$ cat config.mk
export PLATFORM = ihp-sg13g2
export DESIGN_NAME = mult_div_unit
export DESIGN_NICKNAME = d
export VERILOG_FILES = /design/src/rtl/mult_div_unit.sv
export SDC_FILE = /design/constraint.sdc
export NUM_CORES = 1
export LEC_CHECK = 0
export BUFFER_PORTS_ARGS = -buffer_cell sg13g2_buf_2
export CAP_MARGIN = 20
export CORE_ASPECT_RATIO = 1.25
export CORE_MARGIN = 18
export CORE_UTILIZATION = 55
export DETAILED_ROUTE_END_ITERATION = 8
export PLACE_DENSITY = 0.77
export SYNTH_ARGS = -nofsm -noshare
export SYNTH_HDL_FRONTEND = slang
export SYNTH_SLANG_ARGS = --single-unit
$ cat constraint.sdc
create_clock -name clk -period 3.6 [get_ports clk]
set_clock_uncertainty 0.2 [all_clocks]
set_input_delay 0.18 -clock clk [delete_from_list [all_inputs] [get_ports clk]]
set_output_delay 0.18 -clock clk [all_outputs]
set_load 0.02 [all_outputs]
$ cat src/rtl/mult_div_unit.sv
`default_nettype none
// +--------------------------------------------------------------------------+
// | Module      : mult_div_unit                                              |
// | Description : Iterative HI/LO multiply/divide unit with pipeline stall.  |
// |               Optional signed MULT/DIV (codes 13/14): SIGNED_MULDIV_EN   |
// | Revision    : 1.0 - initial release                                      |
// +--------------------------------------------------------------------------+
module mult_div_unit #(
    parameter int WIDTH = 32,
    parameter int CNT_W = 6
) (
    input  logic             clk,
    input  logic             reset,
    input  logic             valid_in,
    input  logic [3:0]       control_input,
    input  logic [WIDTH-1:0] input_1,
    input  logic [WIDTH-1:0] input_2,
    output logic [WIDTH-1:0] result_out,
    output logic             busy,
    output logic             done,
    output logic             div_by_zero,
    output logic             stall
);

    localparam logic [1:0] c_st_idle = 2'd0;
    localparam logic [1:0] c_st_mul  = 2'd1;
    localparam logic [1:0] c_st_div  = 2'd2;
    localparam logic [1:0] c_st_fin  = 2'd3;

    localparam logic [3:0] c_op_mult = 4'd8;
    localparam logic [3:0] c_op_div  = 4'd9;
    localparam logic [3:0] c_op_mfhi = 4'd11;
    localparam logic [3:0] c_op_mflo = 4'd12;

    localparam logic [CNT_W-1:0] c_last = CNT_W'(WIDTH - 1);

    logic [1:0]       r_state, w_next_state;
    logic [WIDTH-1:0] r_hi, r_lo;
    logic [WIDTH-1:0] r_op;   // multiplicand or divisor
    logic [WIDTH-1:0] r_mq;   // multiplier/product-low or dividend/quotient
    logic [WIDTH-1:0] r_acc;  // product-high or partial remainder
    logic [CNT_W-1:0] r_cnt;
    logic             r_div_by_zero;

    logic             w_is_mul, w_is_div, w_idle, w_last, w_div_zero_in;
    logic             w_issue_mul, w_issue_div, w_dbz;
    logic [WIDTH-1:0] w_a_mag, w_b_mag;
    logic [WIDTH:0]   w_sum, w_shift;
    logic [WIDTH-1:0] w_mul_hi, w_mul_lo, w_sub, w_div_rem, w_div_quo, w_ge_vec;
    logic             w_ge;
    logic [WIDTH-1:0] w_mul_hi_fin, w_mul_lo_fin, w_div_hi_fin, w_div_lo_fin;

`ifdef SIGNED_MULDIV_EN
    localparam logic [3:0] c_op_mults = 4'd13;
    localparam logic [3:0] c_op_divs  = 4'd14;

    logic               w_signed;
    logic               r_neg_q, r_neg_r;
    logic [2*WIDTH-1:0] w_prod;

    assign w_signed = (control_input == c_op_mults) || (control_input == c_op_divs);
    assign w_is_mul = (control_input == c_op_mult) || (control_input == c_op_mults);
    assign w_is_div = (control_input == c_op_div) || (control_input == c_op_divs);
    assign w_a_mag  = (w_signed && input_1[WIDTH-1]) ? -input_1 : input_1;
    assign w_b_mag  = (w_signed && input_2[WIDTH-1]) ? -input_2 : input_2;

    // Results come out of the unsigned datapath as magnitudes; apply signs on write-back
    assign w_prod = {w_mul_hi, w_mul_lo};
    assign {w_mul_hi_fin, w_mul_lo_fin} = r_neg_q ? -w_prod : w_prod;
    assign w_div_lo_fin = r_neg_q ? -w_div_quo : w_div_quo;
    assign w_div_hi_fin = r_neg_r ? -w_div_rem : w_div_rem;

    always_ff @(posedge clk or posedge reset) begin
        if (reset) begin
            r_neg_q <= 1'b0;
            r_neg_r <= 1'b0;
        end else if (w_issue_mul || w_issue_div) begin
            r_neg_q <= w_signed & (input_1[WIDTH-1] ^ input_2[WIDTH-1]);
            r_neg_r <= w_signed & w_is_div & input_1[WIDTH-1];
        end
    end
`else
    assign w_is_mul     = (control_input == c_op_mult);
    assign w_is_div     = (control_input == c_op_div);
    assign w_a_mag      = input_1;
    assign w_b_mag      = input_2;
    assign w_mul_hi_fin = w_mul_hi;
    assign w_mul_lo_fin = w_mul_lo;
    assign w_div_hi_fin = w_div_rem;
    assign w_div_lo_fin = w_div_quo;
`endif

    assign w_idle        = (r_state == c_st_idle);
    assign w_last        = (r_cnt == c_last);
    assign w_div_zero_in = (input_2 == '0);
    assign w_issue_mul   = w_idle & valid_in & w_is_mul;
    assign w_issue_div   = w_idle & valid_in & w_is_div & ~w_div_zero_in;
    assign w_dbz         = w_idle & valid_in & w_is_div & w_div_zero_in;

    // Shift-add step: {acc, mq} holds the running product, shifted right once per cycle
    assign w_sum    = {1'b0, r_acc} + (r_mq[0] ? {1'b0, r_op} : '0);
    assign w_mul_hi = w_sum[WIDTH:1];
    assign w_mul_lo = {w_sum[0], r_mq[WIDTH-1:1]};

    // Restoring step: the remainder stays below the divisor so WIDTH bits suffice
    assign w_shift   = {r_acc, r_mq[WIDTH-1]};
    assign w_ge      = (w_shift >= {1'b0, r_op});
    assign w_sub     = w_shift[WIDTH-1:0] - r_op;
    assign w_ge_vec  = {WIDTH{w_ge}};
    assign w_div_rem = (w_ge_vec & w_sub) | (~w_ge_vec & w_shift[WIDTH-1:0]);
    assign w_div_quo = {r_mq[WIDTH-2:0], w_ge};

    always_ff @(posedge clk or posedge reset) begin
        if (reset) begin
            r_state <= c_st_idle;
        end else begin
            r_state <= w_next_state;
        end
    end

    always_comb begin
        w_next_state = r_state;
        case (r_state)
            c_st_idle: begin
                if (w_issue_mul)      w_next_state = c_st_mul;
                else if (w_issue_div) w_next_state = c_st_div;
            end
            c_st_mul:  if (w_last) w_next_state = c_st_fin;
            c_st_div:  if (w_last) w_next_state = c_st_fin;
            default:   w_next_state = c_st_idle;
        endcase
    end

    always_ff @(posedge clk or posedge reset) begin
        if (reset) begin
            r_hi          <= '0;
            r_lo          <= '0;
            r_op          <= '0;
            r_mq          <= '0;
            r_acc         <= '0;
            r_cnt         <= '0;
            r_div_by_zero <= 1'b0;
        end else begin
            r_div_by_zero <= w_dbz;
            case (r_state)
                c_st_idle: begin
                    if (w_issue_mul) begin
                        r_op  <= w_a_mag;
                        r_mq  <= w_b_mag;
                        r_acc <= '0;
                        r_cnt <= '0;
                    end else if (w_issue_div) begin
                        r_op  <= w_b_mag;
                        r_mq  <= w_a_mag;
                        r_acc <= '0;
                        r_cnt <= '0;
                    end
                end
                c_st_mul: begin
                    r_acc <= w_mul_hi;
                    r_mq  <= w_mul_lo;
                    r_cnt <= r_cnt + CNT_W'(1);
                    if (w_last) begin
                        r_hi <= w_mul_hi_fin;
                        r_lo <= w_mul_lo_fin;
                    end
                end
                c_st_div: begin
                    r_acc <= w_div_rem;
                    r_mq  <= w_div_quo;
                    r_cnt <= r_cnt + CNT_W'(1);
                    if (w_last) begin
                        r_hi <= w_div_hi_fin;
                        r_lo <= w_div_lo_fin;
                    end
                end
                default: ;
            endcase
        end
    end

    assign busy        = (r_state == c_st_mul) || (r_state == c_st_div);
    assign done        = (r_state == c_st_fin);
    assign div_by_zero = r_div_by_zero;
    assign stall       = busy | w_issue_mul | w_issue_div;

    always_comb begin
        result_out = '0;
        if (control_input == c_op_mfhi)      result_out = r_hi;
        else if (control_input == c_op_mflo) result_out = r_lo;
    end

endmodule
`default_nettype wire

$ cat ihp-sg13g2_excerpts/config.mk
# Excerpt of ihp-sg13g2/config.mk
# A value set with ?= is a default, which the design's own settings replace.
export DONT_USE_CELLS += \
sg13g2_lgcp_1 \
sg13g2_sighold \
sg13g2_slgcp_1 \
sg13g2_dfrbp_2
export MIN_ROUTING_LAYER    ?= Metal2
export MAX_ROUTING_LAYER    ?= Metal5
$ cat ihp-sg13g2_excerpts/tech.lef
# Excerpt of ihp-sg13g2/lef/sg13g2_tech.lef
LAYER Metal1
  TYPE ROUTING ;
  DIRECTION HORIZONTAL ;
  PITCH 0.42 ;
  WIDTH 0.16 ;
END Metal1
LAYER Metal2
  TYPE ROUTING ;
  DIRECTION VERTICAL ;
  PITCH 0.48 ;
  WIDTH 0.20 ;
END Metal2
LAYER Metal3
  TYPE ROUTING ;
  DIRECTION HORIZONTAL ;
  PITCH 0.42 ;
  WIDTH 0.20 ;
END Metal3
LAYER Metal4
  TYPE ROUTING ;
  DIRECTION VERTICAL ;
  PITCH 0.48 ;
  WIDTH 0.20 ;
END Metal4
LAYER Metal5
  TYPE ROUTING ;
  DIRECTION HORIZONTAL ;
  PITCH 0.42 ;
  WIDTH 0.20 ;
END Metal5
# Excerpt of ihp-sg13g2/lef/sg13g2_stdcell.lef
SITE CoreSite
  CLASS CORE ;
  SIZE 0.48 BY 3.78 ;
END CoreSite
$ cat ihp-sg13g2_excerpts/setRC.tcl
# Excerpt of ihp-sg13g2/setRC.tcl
# Resistance in kohm and capacitance in pF, per um of wire. Final timing uses extracted values instead.
set_layer_rc -layer Metal2 -resistance 2.53519E-03 -capacitance 1.69121E-04
set_layer_rc -layer Metal3 -resistance 1.54329E-03 -capacitance 1.82832E-04
set_layer_rc -layer Metal4 -resistance 6.31424E-04 -capacitance 1.66454E-04
set_layer_rc -layer Metal5 -resistance 6.84051E-04 -capacitance 8.57431E-05
set_wire_rc -signal -resistance 2.07259E-03 -capacitance 1.73072E-04
set_wire_rc -clock -resistance 2.48603E-03 -capacitance 1.44812E-04
$ cat ihp-sg13g2_excerpts/cells.lib
/* Excerpt of the cell library that the flow read, with its values unchanged. Cells: for some kinds
   of gate, the type with the most total area after synthesis (run 1). It also covers part of the
   worst setup path after synthesis (run 1). Some of that path's arcs have their delay table, with
   only the index points near the path's slews and loads. Of an arc's conditions, only those that
   set its delay on the path are kept. The other tables are samples, cut to their first index
   points. Everything else is left out. */
/* ihp-sg13g2/lib/sg13g2_stdcell_typ_1p20V_25C.lib */
library (sg13g2_stdcell_typ_1p20V_25C) {
  delay_model : table_lookup;
  capacitive_load_unit (1,pf);
  leakage_power_unit : "1pW";
  time_unit : "1ns";
  voltage_unit : "1V";
  nom_temperature : 25;
  nom_voltage : 1.2;
  operating_conditions (sg13g2_stdcell_typ_1p20V_25C) {
    process : 1;
    temperature : 25;
    voltage : 1.2;
  }
  power_lut_template (POWER_7x7ds1) {
    variable_1 : input_transition_time;
    variable_2 : total_output_net_capacitance;
  }
  lu_table_template (TIMING_DELAY_7x7ds1) {
    variable_1 : input_net_transition;
    variable_2 : total_output_net_capacitance;
  }
  power_lut_template (passive_POWER_7x1ds1) {
    variable_1 : input_transition_time;
  }
  cell (sg13g2_a221oi_1) {
    area : 14.5152;
    pin (Y) {
      direction : "output";
      function : "!((A1*A2)+(B1*B2)+C1)";
      timing () {
        related_pin : "B2";
        timing_sense : negative_unate;
        timing_type : combinational;
        when : "(A1 * !A2 * B1 * !C1)";
        cell_rise (TIMING_DELAY_7x7ds1) {
          index_1 ("0.0186, 0.0966");
          index_2 ("0.001, 0.0234, 0.039");
          values ( \
            "0.107336, 0.3069, 0.444153", \
            "0.136267, 0.33759, 0.475176" \
          );
        }
      }
    }
    pin (A1) {
      direction : "input";
      capacitance : 0.00296655;
    }
    pin (A2) {
      direction : "input";
      capacitance : 0.00300247;
    }
    pin (B1) {
      direction : "input";
      capacitance : 0.00292453;
    }
    pin (B2) {
      direction : "input";
      capacitance : 0.00302059;
    }
    pin (C1) {
      direction : "input";
      capacitance : 0.0028559;
    }
  }
  cell (sg13g2_dfrbpq_1) {
    area : 48.9888;
    cell_leakage_power : 510.516;
    pin (Q) {
      direction : "output";
      function : "IQ";
      timing () {
        related_pin : "CLK";
        timing_sense : non_unate;
        timing_type : rising_edge;
        cell_fall (TIMING_DELAY_7x7ds1) {
          index_1 ("0.0186, 0.0966");
          index_2 ("0.001, 0.0234, 0.039");
          values ( \
            "0.154285, 0.209118, 0.243731", \
            "0.191894, 0.246853, 0.281603" \
          );
        }
      }
    }
    pin (CLK) {
      direction : "input";
      capacitance : 0.00276968;
      internal_power () {
        rise_power (passive_POWER_7x1ds1) {
          index_1 ("0.0186, 0.0966, 0.174");
          values ( \
            "0.0110468, 0.0106605, 0.0106869" \
          );
        }
      }
    }
    pin (D) {
      direction : "input";
      capacitance : 0.00141962;
    }
    pin (RESET_B) {
      direction : "input";
      capacitance : 0.00508666;
    }
    ff (IQ,IQN) {
      clear : "RESET_B'";
      clocked_on : "CLK";
      next_state : "D";
    }
  }
  cell (sg13g2_mux2_1) {
    area : 18.144;
    cell_leakage_power : 246.339;
    pin (X) {
      direction : "output";
      function : "(!S*A0)+(S*A1)";
    }
    pin (A0) {
      direction : "input";
      capacitance : 0.00278055;
    }
    pin (A1) {
      direction : "input";
      capacitance : 0.00288461;
    }
    pin (S) {
      direction : "input";
      capacitance : 0.00505031;
    }
  }
  cell (sg13g2_mux2_2) {
    area : 19.9584;
    pin (X) {
      direction : "output";
      function : "(!S*A0)+(S*A1)";
      timing () {
        related_pin : "S";
        timing_sense : negative_unate;
        timing_type : combinational;
        when : "(A0 * !A1)";
        cell_fall (TIMING_DELAY_7x7ds1) {
          index_1 ("0.0186, 0.0966");
          index_2 ("0.001, 0.0468");
          values ( \
            "0.15996, 0.238554", \
            "0.193317, 0.272163" \
          );
        }
      }
    }
    pin (A0) {
      direction : "input";
      capacitance : 0.00277208;
    }
    pin (A1) {
      direction : "input";
      capacitance : 0.00287527;
    }
    pin (S) {
      direction : "input";
      capacitance : 0.00504218;
    }
  }
  cell (sg13g2_nand2_1) {
    area : 7.2576;
    cell_leakage_power : 81.2456;
    pin (Y) {
      direction : "output";
      function : "!(A*B)";
    }
    pin (A) {
      direction : "input";
      capacitance : 0.00288593;
    }
    pin (B) {
      direction : "input";
      capacitance : 0.00297812;
    }
  }
  cell (sg13g2_nand4_1) {
    area : 10.8864;
    pin (Y) {
      direction : "output";
      function : "!(A*B*C*D)";
      timing () {
        related_pin : "B";
        timing_sense : negative_unate;
        timing_type : combinational;
        cell_fall (TIMING_DELAY_7x7ds1) {
          index_1 ("0.0966, 0.174");
          index_2 ("0.001, 0.0234, 0.039");
          values ( \
            "0.0971045, 0.281225, 0.404159", \
            "0.115536, 0.311595, 0.435433" \
          );
        }
      }
    }
    pin (A) {
      direction : "input";
      capacitance : 0.00287103;
    }
    pin (B) {
      direction : "input";
      capacitance : 0.00301034;
    }
    pin (C) {
      direction : "input";
      capacitance : 0.00302907;
    }
    pin (D) {
      direction : "input";
      capacitance : 0.00299934;
    }
  }
  cell (sg13g2_o21ai_1) {
    area : 9.072;
    cell_leakage_power : 126.64;
    pin (Y) {
      direction : "output";
      function : "!((A1+A2)*B1)";
      internal_power () {
        related_pin : "B1";
        rise_power (POWER_7x7ds1) {
          index_1 ("0.0186, 0.0966");
          index_2 ("0.001, 0.0234, 0.039");
          values ( \
            "0.00172614, 0.00224959, 0.00224182", \
            "0.00156982, 0.00200902, 0.00204874" \
          );
        }
      }
    }
    pin (A1) {
      direction : "input";
      capacitance : 0.00337155;
    }
    pin (A2) {
      direction : "input";
      capacitance : 0.0033406;
    }
    pin (B1) {
      direction : "input";
      capacitance : 0.00320963;
    }
  }
}
# == Cells and area after synthesis (run 1), for the excerpt's cell types ==
# synth_cells_by_type
cell,count,total_area_um2
dfrbpq_1,169,8279.1
o21ai_1,243,2204.5
mux2_1,96,1741.8
nand2_1,205,1487.8
a221oi_1,44,638.7
nand4_1,23,250.4
mux2_2,2,39.9
other types (32),1253,11964.5
all cells,2035,26606.7

# == Worst setup path after synthesis (run 1), arc by arc ==
# Ideal clock, no wire load.
# synth_path_start
kind,reg-to-reg
launch_clk_at_ns,0.0000
# synth_arcs
cell,arc,edge_in_out,in_slew_ns,output_load_pF,arc_delay_ns
dfrbpq_1,CLK to Q,rise to fall,0.0000,0.0168,0.1839
buf_16,A to X,fall to fall,0.0597,0.0276,0.0874
a21o_1,A2 to X,fall to fall,0.0225,0.0029,0.1077
a221oi_1,B1 to Y,fall to rise,0.0274,0.0065,0.1476
o21ai_1,A1 to Y,rise to fall,0.1498,0.0089,0.1241
a221oi_1,A1 to Y,fall to rise,0.0839,0.0121,0.2311
o21ai_1,A1 to Y,rise to fall,0.2196,0.0084,0.1371
a221oi_1,B2 to Y,fall to rise,0.0904,0.0039,0.1596
buf_4,A to X,rise to rise,0.1206,0.0270,0.1434
o21ai_1,A1 to Y,rise to fall,0.0476,0.0092,0.0920
o21ai_1,A2 to Y,fall to rise,0.0747,0.0062,0.1177
nand4_1,B to Y,rise to fall,0.1042,0.0059,0.1392
a21oi_2,A1 to Y,fall to rise,0.1118,0.0102,0.0992
mux2_2,S to X,rise to fall,0.0730,0.0027,0.1862
nor4_1,D to Y,fall to rise,0.0367,0.0057,0.1335
nor4_2,C to Y,rise to fall,0.1590,0.0014,0.0702
# synth_path_end
arrival_time_ns,2.1599
t_required_ns,3.2742
slack_ns,1.1142

==> impl_metrics.csv, run 1 <==
group,metric,value,unit
outcome,status,"complete, but fails checks",
outcome,violations,"fanout limit",
cells_and_area,final_common_cell,"o21ai_1",
routing,antenna_left,0,
logic_synthesis,synth_fp_nets,2106,
grt,grt_usage,0.127,
cts,clk_latency,0.38,ns
sta,max_freq,306,MHz
logic_synthesis,postSynthAreaPerCell,13.1,µm²
cts,clock-sinks,169,
routing,vias,15600,
grt,grt_overflow,0,
worst_setup_path,startpoint_type,"input port",
routing,routed-wl-metal4,6450,µm
worst_setup_path,crit_arrival,2.89,ns
sta,tns,0,ns
sta,finalHoldViolCount,0,
sta,fin_worst_hold_slack,0.0464,ns
cts,cts_root_buffer,"buf_8",
worst_setup_path,cp.required,3.22,ns
routing,drt_iter0_drc,1538,
grt,metal4_usage,0.0103,
grt,metal3_usage,0.187,
logic_synthesis,synthDistinctLibCells,39,
grt,antenna_found_initial,0,
routing,avgRoutedWirePerCell,28.8,µm
floorplanning,die_width,233,µm
sta,drv_slew,0,
logic_synthesis,synth_cells,2035,
grt,grt_busiest_layer,"Metal2",
cts,cts_setup_buffers,0,
power,p_per_area,412,nW/µm²
place,place.detailed.hpwl,49200,µm
routing,wl_metal2,31000,µm
grt,grt_pass1_vias,14500,
place,io_buffers,106,
worst_setup_path,critical-path-max-stage-delay,0.52,ns
floorplanning,ios,107,
cts,cts_tree,"done",
cells_and_area,fin_util,0.621,
routing,drt-pass1-iter-count,5,
cts,clk_pin_slew,0.02,ns
worst_setup_path,cp-end-kind,"output port",
cells_and_area,fillers,2416,
sta,period_minus_slack,3.27,ns
sta,setup_viol,0,
cts,clockBufferDepth,3,
worst_setup_path,path_cells,"dlygate4sd3_1, buf_2, nor4_1, nand4_1, nor2_1, a21oi_1, nor2_1, inv_1, buf_1, buf_2",
routing,wl_metal3,27200,µm
floorplanning,core,47500,µm²
cells_and_area,syn_to_final_growth,10.8,%
power,peakVddDrop,22300,µV
cts,cts_max_level,5,
sta,tightest_slew,0.546,ns
worst_setup_path,critical_path_class,"input port to output port",
grt,grt_pass1_wl,99100,µm
logic_synthesis,synth_area,26600,µm²
grt,grt_max_degree,17,
sta,fin_crit_sh,0.908,
floorplanning,die_area,65600,µm²
sta,rsz0062_at_grt,"no",
sta,drv_fanout,1,
floorplanning,nWellTaps,0,
power,p_leak,1320,nW
grt,metal2_usage,0.326,
worst_setup_path,reg2reg_slack,0.35,ns
cells_and_area,final_cell_mix,"o21ai_1 (243), buf_1 (221), nand2_1 (205)",
worst_setup_path,cp_slowest_cell,"nor2_1",
cells_and_area,num_antenna_cells,0,
worst_setup_path,path_max_fanout,8,
sta,final.setup.worst_slack,0.330,ns
floorplanning,chipHeight,282,µm
min_path,hold_class,"input port to flip-flop",
place,place_ws,0.424,ns
routing,avgViaCountPerCell,6.94,
floorplanning,core.rowCount,64,
sta,slew_headroom,0.782,
floorplanning,start_util,0.560,
job,cap_violations,0,
cells_and_area,drive_gt1_frac,0.0788,
cts,numCtsBuffers,49,
routing,drc_errors,0,
logic_synthesis,ys_ff_latch,169,
logic_synthesis,yosysSeqAreaShare,0.311,
place,gp_congestion,0.568,
routing,wirelength,64700,µm
logic_synthesis,ys.warnings.count,1,
cells_and_area,finalNetCount,2311,
[cells by family (layout without fill, tap and decap cells)]
kind of cell,after synthesis,after routing,synth area share
AO/OA/AOI/OAI,563,563,0.211
flip-flops,169,169,0.311
multiplexers,98,98,0.0670
XOR/XNOR,110,110,0.0600
AND/OR/NAND/NOR,738,738,0.236
buffers and inverters,357,569,0.115
[metal layers]
| metal | share of wire | vias up |
|---|---|---|
| Metal5 | 0.00076 | - |
| Metal2 | 0.48 | 7162 |
| Metal3 | 0.42 | 945 |
| Metal4 | 0.10 | 16 |
| Metal1 | - | 7468 |
[report_power, final]
group	switching (mW)	internal, mW
sequential	0.493	3.28
combinational	3.89	2.52
clock	0.641	1.33
[metrics by stage]
step	cells	instance area, µm²	power [mW]
CTS	2247	29500	12.0
global placement	2117	26800	9.78
finish	2247	29500	12.2
floorplan	2035	26600	8.92
detailed placement	2117	26800	9.93
global route	2247	29500	12.9
[registers in the layout, indices dropped and copies added (netlist names)]
name,cells
r_op,32
r_acc,32
r_hi,32
r_state,2
r_mq,32
div_by_zero,1
r_lo,32
r_cnt,6
[critical path: cells and delay by family]
family | cells | cell delay (ns)
simple gates | 4 | 1.23
buf+inv | 5 | 1.16
compound gates | 1 | 0.30
[synthesized netlist by cell type, drive strengths merged]
cell type | count | share of area
nor3 | 42 | 0.015
nor2b | 72 | 0.025
nor2 | 178 | 0.049
a221oi | 44 | 0.024
xor2 | 23 | 0.013
o21ai | 243 | 0.083
and4 | 5 | 0.0027
or4 | 2 | 0.0011
and3 | 15 | 0.0072
and2 | 53 | 0.018
xnor2 | 87 | 0.047
nor4 | 23 | 0.010
buf | 247 | 0.091
dfrbpq | 169 | 0.31
a22oi | 87 | 0.035
nand4 | 23 | 0.0094
a21o | 30 | 0.014
nand2 | 208 | 0.057
or3 | 8 | 0.0039
or2 | 14 | 0.0048
a21oi | 159 | 0.055
mux2 | 98 | 0.067
nand3b | 5 | 0.0024
nand3 | 58 | 0.020
nand2b | 32 | 0.011
inv | 110 | 0.023
[final timing paths]
path                                       from              endpoint  depth (start not counted)
max                                 input_2[21]                 stall                         10
min reg2reg                r_lo[22]$_DFFE_PP0P_  r_lo[22]$_DFFE_PP0P_                          2
min                                 input_2[26]  r_mq[26]$_DFFE_PP0P_                          5
min in group asynchronous                 reset   r_mq[7]$_DFFE_PP0P_                          3
max in group asynchronous                 reset  r_acc[8]$_DFFE_PP0P_                          7
max reg2reg                 r_op[1]$_DFFE_PP0P_  r_hi[30]$_DFFE_PP0P_                         13
[repair_timing]
action	4_1_cts	5_1_grt
hold endpoints to repair	69	0
endpoints found under the setup margin	0	0
gates resized for setup	0	0
hold buffers	72	0
[area by class of cell]
type / instances / area [µm²] / area share
sequential: 169 / 8280 / 0.281
timing repair buffer: 401 / 3760 / 0.127
clock buffer: 49 / 1500 / 0.0510
multi-input combinational: 1509 / 15300 / 0.518
inverter: 110 / 621 / 0.0210
clock inverter: 9 / 49.0 / 0.00166
No activity file was read; power rests on OpenSTA's default activity.
==> inputs of run 2 (changes only) <==
--- a/config.mk
+++ b/config.mk
@@ -11,7 +11,8 @@
 export CORE_MARGIN = 18
 export CORE_UTILIZATION = 55
 export DETAILED_ROUTE_END_ITERATION = 8
-export PLACE_DENSITY = 0.77
+export PLACE_DENSITY_LB_ADDON = 0.12
 export SYNTH_ARGS = -nofsm -noshare
 export SYNTH_HDL_FRONTEND = slang
 export SYNTH_SLANG_ARGS = --single-unit
+export TNS_END_PERCENT = 50
==> run 2 against run 1 <==
  * Largest power group unchanged
  * Worst hold slack got worse by 0.016 ns
  * First-iteration DRC count fell by 34%
  * Fmax is 4.0% higher
  * The flow still finishes with violations (fanout limit)
  * Critical path depth grew 4
  * Clock-buffer cell count unchanged
==> impl_metrics.csv, run 2 (synthesis gave the netlist of run 1 again) <==
group,metric,value,unit
outcome,violations,"fanout limit",
cts,cts_resized,0,
power,clkPwrFrac,0.163,
grt,grt_usage,0.127,
worst_setup_path,cp-end-kind,"flip-flop",
sta,rsz0062_at_grt,"no",
cells_and_area,stdcell_count,2246,
worst_setup_path,path_max_fanout,8,
place,gp_congestion,0.555,
power,total_power,12.1,mW
routing,vias,15100,
grt,grt_pass1_vias,14500,
grt,grt_overflow,0,
sta,finalHoldViolCount,0,
power,p_sw_frac,0.409,
grt,antenna_found_initial,0,
floorplanning,die_area,65600,µm²
worst_setup_path,cp.required,3.65,ns
cells_and_area,final_common_cell,"o21ai_1",
sta,fin_crit_sh,0.873,
sta,drv_fanout,1,
power,switchingPower,4.94,mW
floorplanning,die_width,233,µm
sta,tightest_slew,0.522,ns
sta,max_freq,318,MHz
cells_and_area,syn_to_final_growth,10.8,%
floorplanning,core.rowCount,64,
cts,clockBufferDepth,3,
cells_and_area,register_area,8280,µm²
cts,cts_tree,"done",
power,p_per_area,409,nW/µm²
outcome,status,"complete, but fails checks",
cts,clk_latency,0.38,ns
power,peakVddDrop,7780,µV
place,place.detailed.hpwl,50300,µm
sta,slew_headroom,0.792,
cells_and_area,finalNetCount,2310,
grt,grt_max_degree,17,
place,io_buffers,106,
cts,numCtsBuffers,49,
routing,drt-pass1-iter-count,5,
routing,avgRoutedWirePerCell,28.5,µm
power,seq_power_share,0.313,
cts,clk_pin_slew,0.03,ns
floorplanning,ios,107,
routing,antenna_left,0,
min_path,hold_class,"input port to flip-flop",
routing,avgViaCountPerCell,6.71,
sta,setup_viol,0,
sta,period_minus_slack,3.14,ns
power,comb_power_share,0.523,
floorplanning,nWellTaps,0,
routing,drt_iter0_drc,1021,
worst_setup_path,crit_arrival,3.19,ns
place,place_inst,2118,
cells_and_area,fin_util,0.621,
sta,fin_worst_hold_slack,0.0299,ns
worst_setup_path,rr_startpoint,"r_acc[8]$_DFFE_PP0P_",
cts,clock-sinks,169,
power,p_leak,1290,nW
sta,drv_slew,0,
cts,cts_max_level,5,
floorplanning,chipHeight,282,µm
routing,drc_errors,0,
cells_and_area,num_antenna_cells,0,
worst_setup_path,critical_path_class,"flip-flop to flip-flop",
power,internal-power,7.12,mW
floorplanning,start_util,0.560,
worst_setup_path,cp-startpoint,"r_acc[8]$_DFFE_PP0P_",
cts,cts_root_buffer,"buf_8",
job,cap_violations,0,
min_path,hp-start,"input_2[15]",
sta,tns,0,ns
floorplanning,core,47500,µm²
grt,grt_pass1_wl,98900,µm
worst_setup_path,startpoint_type,"flip-flop",
cells_and_area,multi_input_area,15300,µm²
cells_and_area,fillers,2593,
routing,wirelength,64000,µm
cells_and_area,final_cell_mix,"o21ai_1 (243), buf_1 (219), nand2_1 (205)",
cells_and_area,drive_gt1_frac,0.0801,
==> run 2: stage by stage <==
stage | worst slack (ns) | instance area [µm²]
floorplan | 0.139 | 26600
global placement | 0.612 | 26800
detailed placement | 0.461 | 26800
CTS | 0.470 | 29500
global route | 0.111 | 29500
finish | 0.456 | 29500
==> run 2: metal layers <==
metal   up-vias  routed length, µm  track usage
Metal1     7477                  -            -
Metal2     6935              30800        0.314
Metal3      642              28800        0.203
Metal4       10               4190      0.00408
Metal5        -                163            0
==> run 2: worst max-delay path, cell delays in order, from the launching register on <==
cell	delay (ns)
dfrbpq_1	0.20
buf_1	0.17
inv_1	0.16
o21ai_1	0.26
a221oi_1	0.29
or4_1	0.32
nand3_1	0.07
nand3_1	0.20
o21ai_1	0.20
buf_1	0.28
buf_1	0.23
nand4_1	0.15
xnor2_1	0.11
nand2_1	0.09
a22oi_1	0.09
==> run 2: cell type report <==
| type | count | area share |
|---|---|---|
| inverter | 110 | 0.0211 |
| sequential | 169 | 0.281 |
| multi-input combinational | 1509 | 0.518 |
| clock buffer | 49 | 0.0510 |
| timing repair buffer | 400 | 0.127 |
| clock inverter | 9 | 0.00166 |
==> run 2: path summary, 6_finish.rpt <==
path	endpoint	slack, ns	depth (start not counted)
max	r_hi[4]$_DFFE_PP0P_	0.46	14
min reg2reg	r_lo[21]$_DFFE_PP0P_	0.08	2
max in group asynchronous	r_mq[25]$_DFFE_PP0P_	1.93	7
min	r_op[15]$_DFFE_PP0P_	0.03	4
min in group asynchronous	r_mq[7]$_DFFE_PP0P_	0.33	3
max reg2reg	r_hi[4]$_DFFE_PP0P_	0.46	14
==> run 2: power groups by stage <==
stage          Clock [mW]  Combinational [mW]  Sequential (mW)
2_1_floorplan           0                5.52             3.40
3_3_place_gp            0                6.03             3.78
3_5_place_dp            0                6.11             3.79
4_1_cts              1.97                6.21             3.77
5_1_grt              2.06                6.96             3.85
6_report             1.97                6.31             3.78
==> run 2: timing repair <==
action | CTS | global route
endpoints found under the hold margin | 66 | 1
setup buffers | 0 | 0
hold buffers | 69 | 1
==> inputs of run 3 (changes only) <==
--- a/config.mk
+++ b/config.mk
@@ -10,7 +10,9 @@
 export CORE_ASPECT_RATIO = 1.25
 export CORE_MARGIN = 18
 export CORE_UTILIZATION = 55
+export CTS_CLUSTER_SIZE = 6
 export DETAILED_ROUTE_END_ITERATION = 8
+export GPL_TIMING_DRIVEN = 0
 export PLACE_DENSITY_LB_ADDON = 0.12
 export SYNTH_ARGS = -nofsm -noshare
 export SYNTH_HDL_FRONTEND = slang
==> run 3 against run 2 <==
  * Global-route usage grew 3.3 points
  * Critical endpoint is now r_hi[23]$_DFFE_PP0P_
  * Largest power group unchanged
  * Fmax shrank 7.8%
  * Core utilization grew 4.5 points
  * The run still ends with fanout limit unresolved
  * Via count grew 13%
==> impl_metrics.csv, run 3 (synthesis gave the netlist of run 1 again) <==
group,metric,value,unit
worst_setup_path,cp-end-kind,"flip-flop",
worst_setup_path,reg2reg_slack,0.19,ns
sta,final.setup.worst_slack,0.191,ns
cts,clk_pin_slew,0.03,ns
sta,drv_slew,0,
power,comb_power_share,0.595,
floorplanning,ios,107,
floorplanning,core,47500,µm²
worst_setup_path,rr_startpoint,"r_acc[16]$_DFFE_PP0P_",
place,place_ws,-0.394,ns
power,peakVddDrop,21300,µV
routing,vias,17100,
grt,grt_max_degree,17,
cts,cts_tree,"done",
worst_setup_path,r2r-end,"r_hi[23]$_DFFE_PP0P_",
cts,cts_root_buffer,"buf_8",
cts,clock-sinks,169,
place,io_buffers,105,
routing,antenna_left,0,
worst_setup_path,crit_arrival,3.45,ns
power,p_per_area,421,nW/µm²
power,internal-power,7.76,mW
cells_and_area,syn_to_final_growth,18.7,%
cts,clockBufferDepth,3,
worst_setup_path,r2r.worst_path.cells,22,
routing,avgViaCountPerCell,6.98,
cells_and_area,fin_util,0.665,
cells_and_area,final_common_cell,"buf_1",
cells_and_area,drive_gt1_frac,0.107,
sta,rsz0062_at_grt,"no",
cts,clk_latency,0.39,ns
min_path,hold_class,"input port to flip-flop",
routing,drc_errors,0,
cells_and_area,num_antenna_cells,0,
grt,grt_usage,0.160,
cells_and_area,finalNetCount,2512,
sta,max_freq,293,MHz
grt,grt_pass1_wl,119000,µm
floorplanning,die_area,65600,µm²
grt,grt_overflow,0,
cts,numCtsBuffers,49,
power,p_leak,1200,nW
sta,fin_crit_sh,0.947,
routing,wirelength,81600,µm
sta,finalHoldViolCount,0,
power,switchingPower,5.54,mW
floorplanning,start_util,0.560,
outcome,status,"complete, but fails checks",
worst_setup_path,crit_top_cell,"buf_2",
routing,avgRoutedWirePerCell,33.4,µm
min_path,hold_end,"r_op[10]$_DFFE_PP0P_",
power,p_sw_frac,0.417,
outcome,violations,"fanout limit",
floorplanning,die_width,233,µm
cells_and_area,stdcell_count,2448,
worst_setup_path,critical_path_class,"flip-flop to flip-flop",
sta,period_minus_slack,3.41,ns
sta,tightest_slew,0.415,ns
job,cap_violations,0,
sta,drv_fanout,1,
place,gp_congestion,0.560,
worst_setup_path,cp_slowest_cell,"or4_1",
routing,drt_iter0_drc,1870,
place,place.detailed.hpwl,65200,µm
grt,antenna_found_initial,0,
min_path,hp-start,"input_2[10]",
worst_setup_path,startpoint_type,"flip-flop",
floorplanning,core.rowCount,64,
worst_setup_path,critical-path-max-stage-delay,0.23,ns
power,seq_power_share,0.254,
cts,cts_max_level,5,
sta,slew_headroom,0.835,
sta,setup_viol,0,
worst_setup_path,path_max_fanout,8,
power,clkPwrFrac,0.151,
grt,grt_pass1_vias,15600,
floorplanning,chipHeight,282,µm
worst_setup_path,cp.required,3.64,ns
place,place_inst,2319,
min_path,hold_depth,4,
floorplanning,nWellTaps,0,
worst_setup_path,path_cells,"buf_2, buf_1, xor2_1, nor3_1, o21ai_1, nand4_1, a221oi_1, buf_2, or4_1, buf_2, nand3_1, nand3_1, buf_1, o21ai_1, buf_4, buf_2, buf_2, buf_4, nand4_1, xnor2_1, nand2b_1, a22oi_1",
cells_and_area,final_cell_mix,"buf_1 (344), o21ai_1 (243), nand2_1 (204)",
routing,drt-pass1-iter-count,5,
-- run 3: critical path, delay by kind of cell, from the launching register on --
family / cells / cell delay [ns]
DFF: 1 / 0.17
and+or+nand+nor: 7 / 0.92
AOI/OAI and AO/OA: 4 / 0.38
xor gates and xnor gates: 2 / 0.30
buffers and inverters: 9 / 1.30
-- run 3: worst max path at each step --
stage	from	end	slack [ns]	cells after the start
detailed placement	r_mq[0]$_DFFE_PP0P_	r_hi[18]$_DFFE_PP0P_	-0.39	19
global route	r_acc[16]$_DFFE_PP0P_	r_hi[4]$_DFFE_PP0P_	0.02	22
global placement	reset	r_op[20]$_DFFE_PP0P_	-1.20	2
floorplan	reset	div_by_zero$_DFF_PP0_	0.14	1
finish	r_acc[16]$_DFFE_PP0P_	r_hi[23]$_DFFE_PP0P_	0.19	22
CTS	r_mq[0]$_DFFE_PP0P_	r_hi[30]$_DFFE_PP0P_	0.03	19
-- run 3: power by group through the flow --
stage	combinational (mW)	sequential [mW]	clock, mW
after floorplan	5.52	3.40	0
after global placement	7.06	3.43	0
after detailed placement	7.57	3.40	0
after CTS	7.67	3.38	1.99
after global routing	8.54	3.40	2.08
final	7.92	3.38	2.00
-- run 3: what timing repair did --
action                                 4_1_cts  5_1_grt
endpoints found under the hold margin       66        0
pin swaps                                    0        2
resized for setup                            6       12
hold buffers                                68        0
setup buffers                                0        3
setup endpoints to repair                   30       43
-- run 3: area by class of cell --
| cell class | count | area (µm²) |
|---|---|---|
| sequential | 169 | 8280 |
| inverter | 110 | 621 |
| fill | 2425 | 15900 |
| clock inverter | 9 | 49.0 |
| buffer | 247 | 2430 |
| clock buffer | 49 | 1500 |
| multi-input combinational | 1509 | 15300 |
| timing repair buffer | 355 | 3410 |
-- run 3: metal layers --
layer / routed length, µm / track usage
Metal2: 36700 / 0.403
Metal3: 33400 / 0.229
Metal4: 11400 / 0.0320
Metal5: 182 / 0
-- run 3: metrics by stage --
| stage | TNS (ns) | total power, mW | hold WS [ns] | cell area, µm² |
|---|---|---|---|---|
| finish | 0 | 13.3 | 0.0234 | 31600 |
| global placement | -191.60 | 10.5 | 0.0714 | 27600 |
| CTS | 0 | 13.0 | 0.000479 | 31500 |
| global route | 0 | 14.0 | 0.0140 | 31600 |
| detailed placement | -6.59 | 11.0 | 0.0778 | 28900 |
| floorplan | 0 | 8.92 | 0.0630 | 26600 |
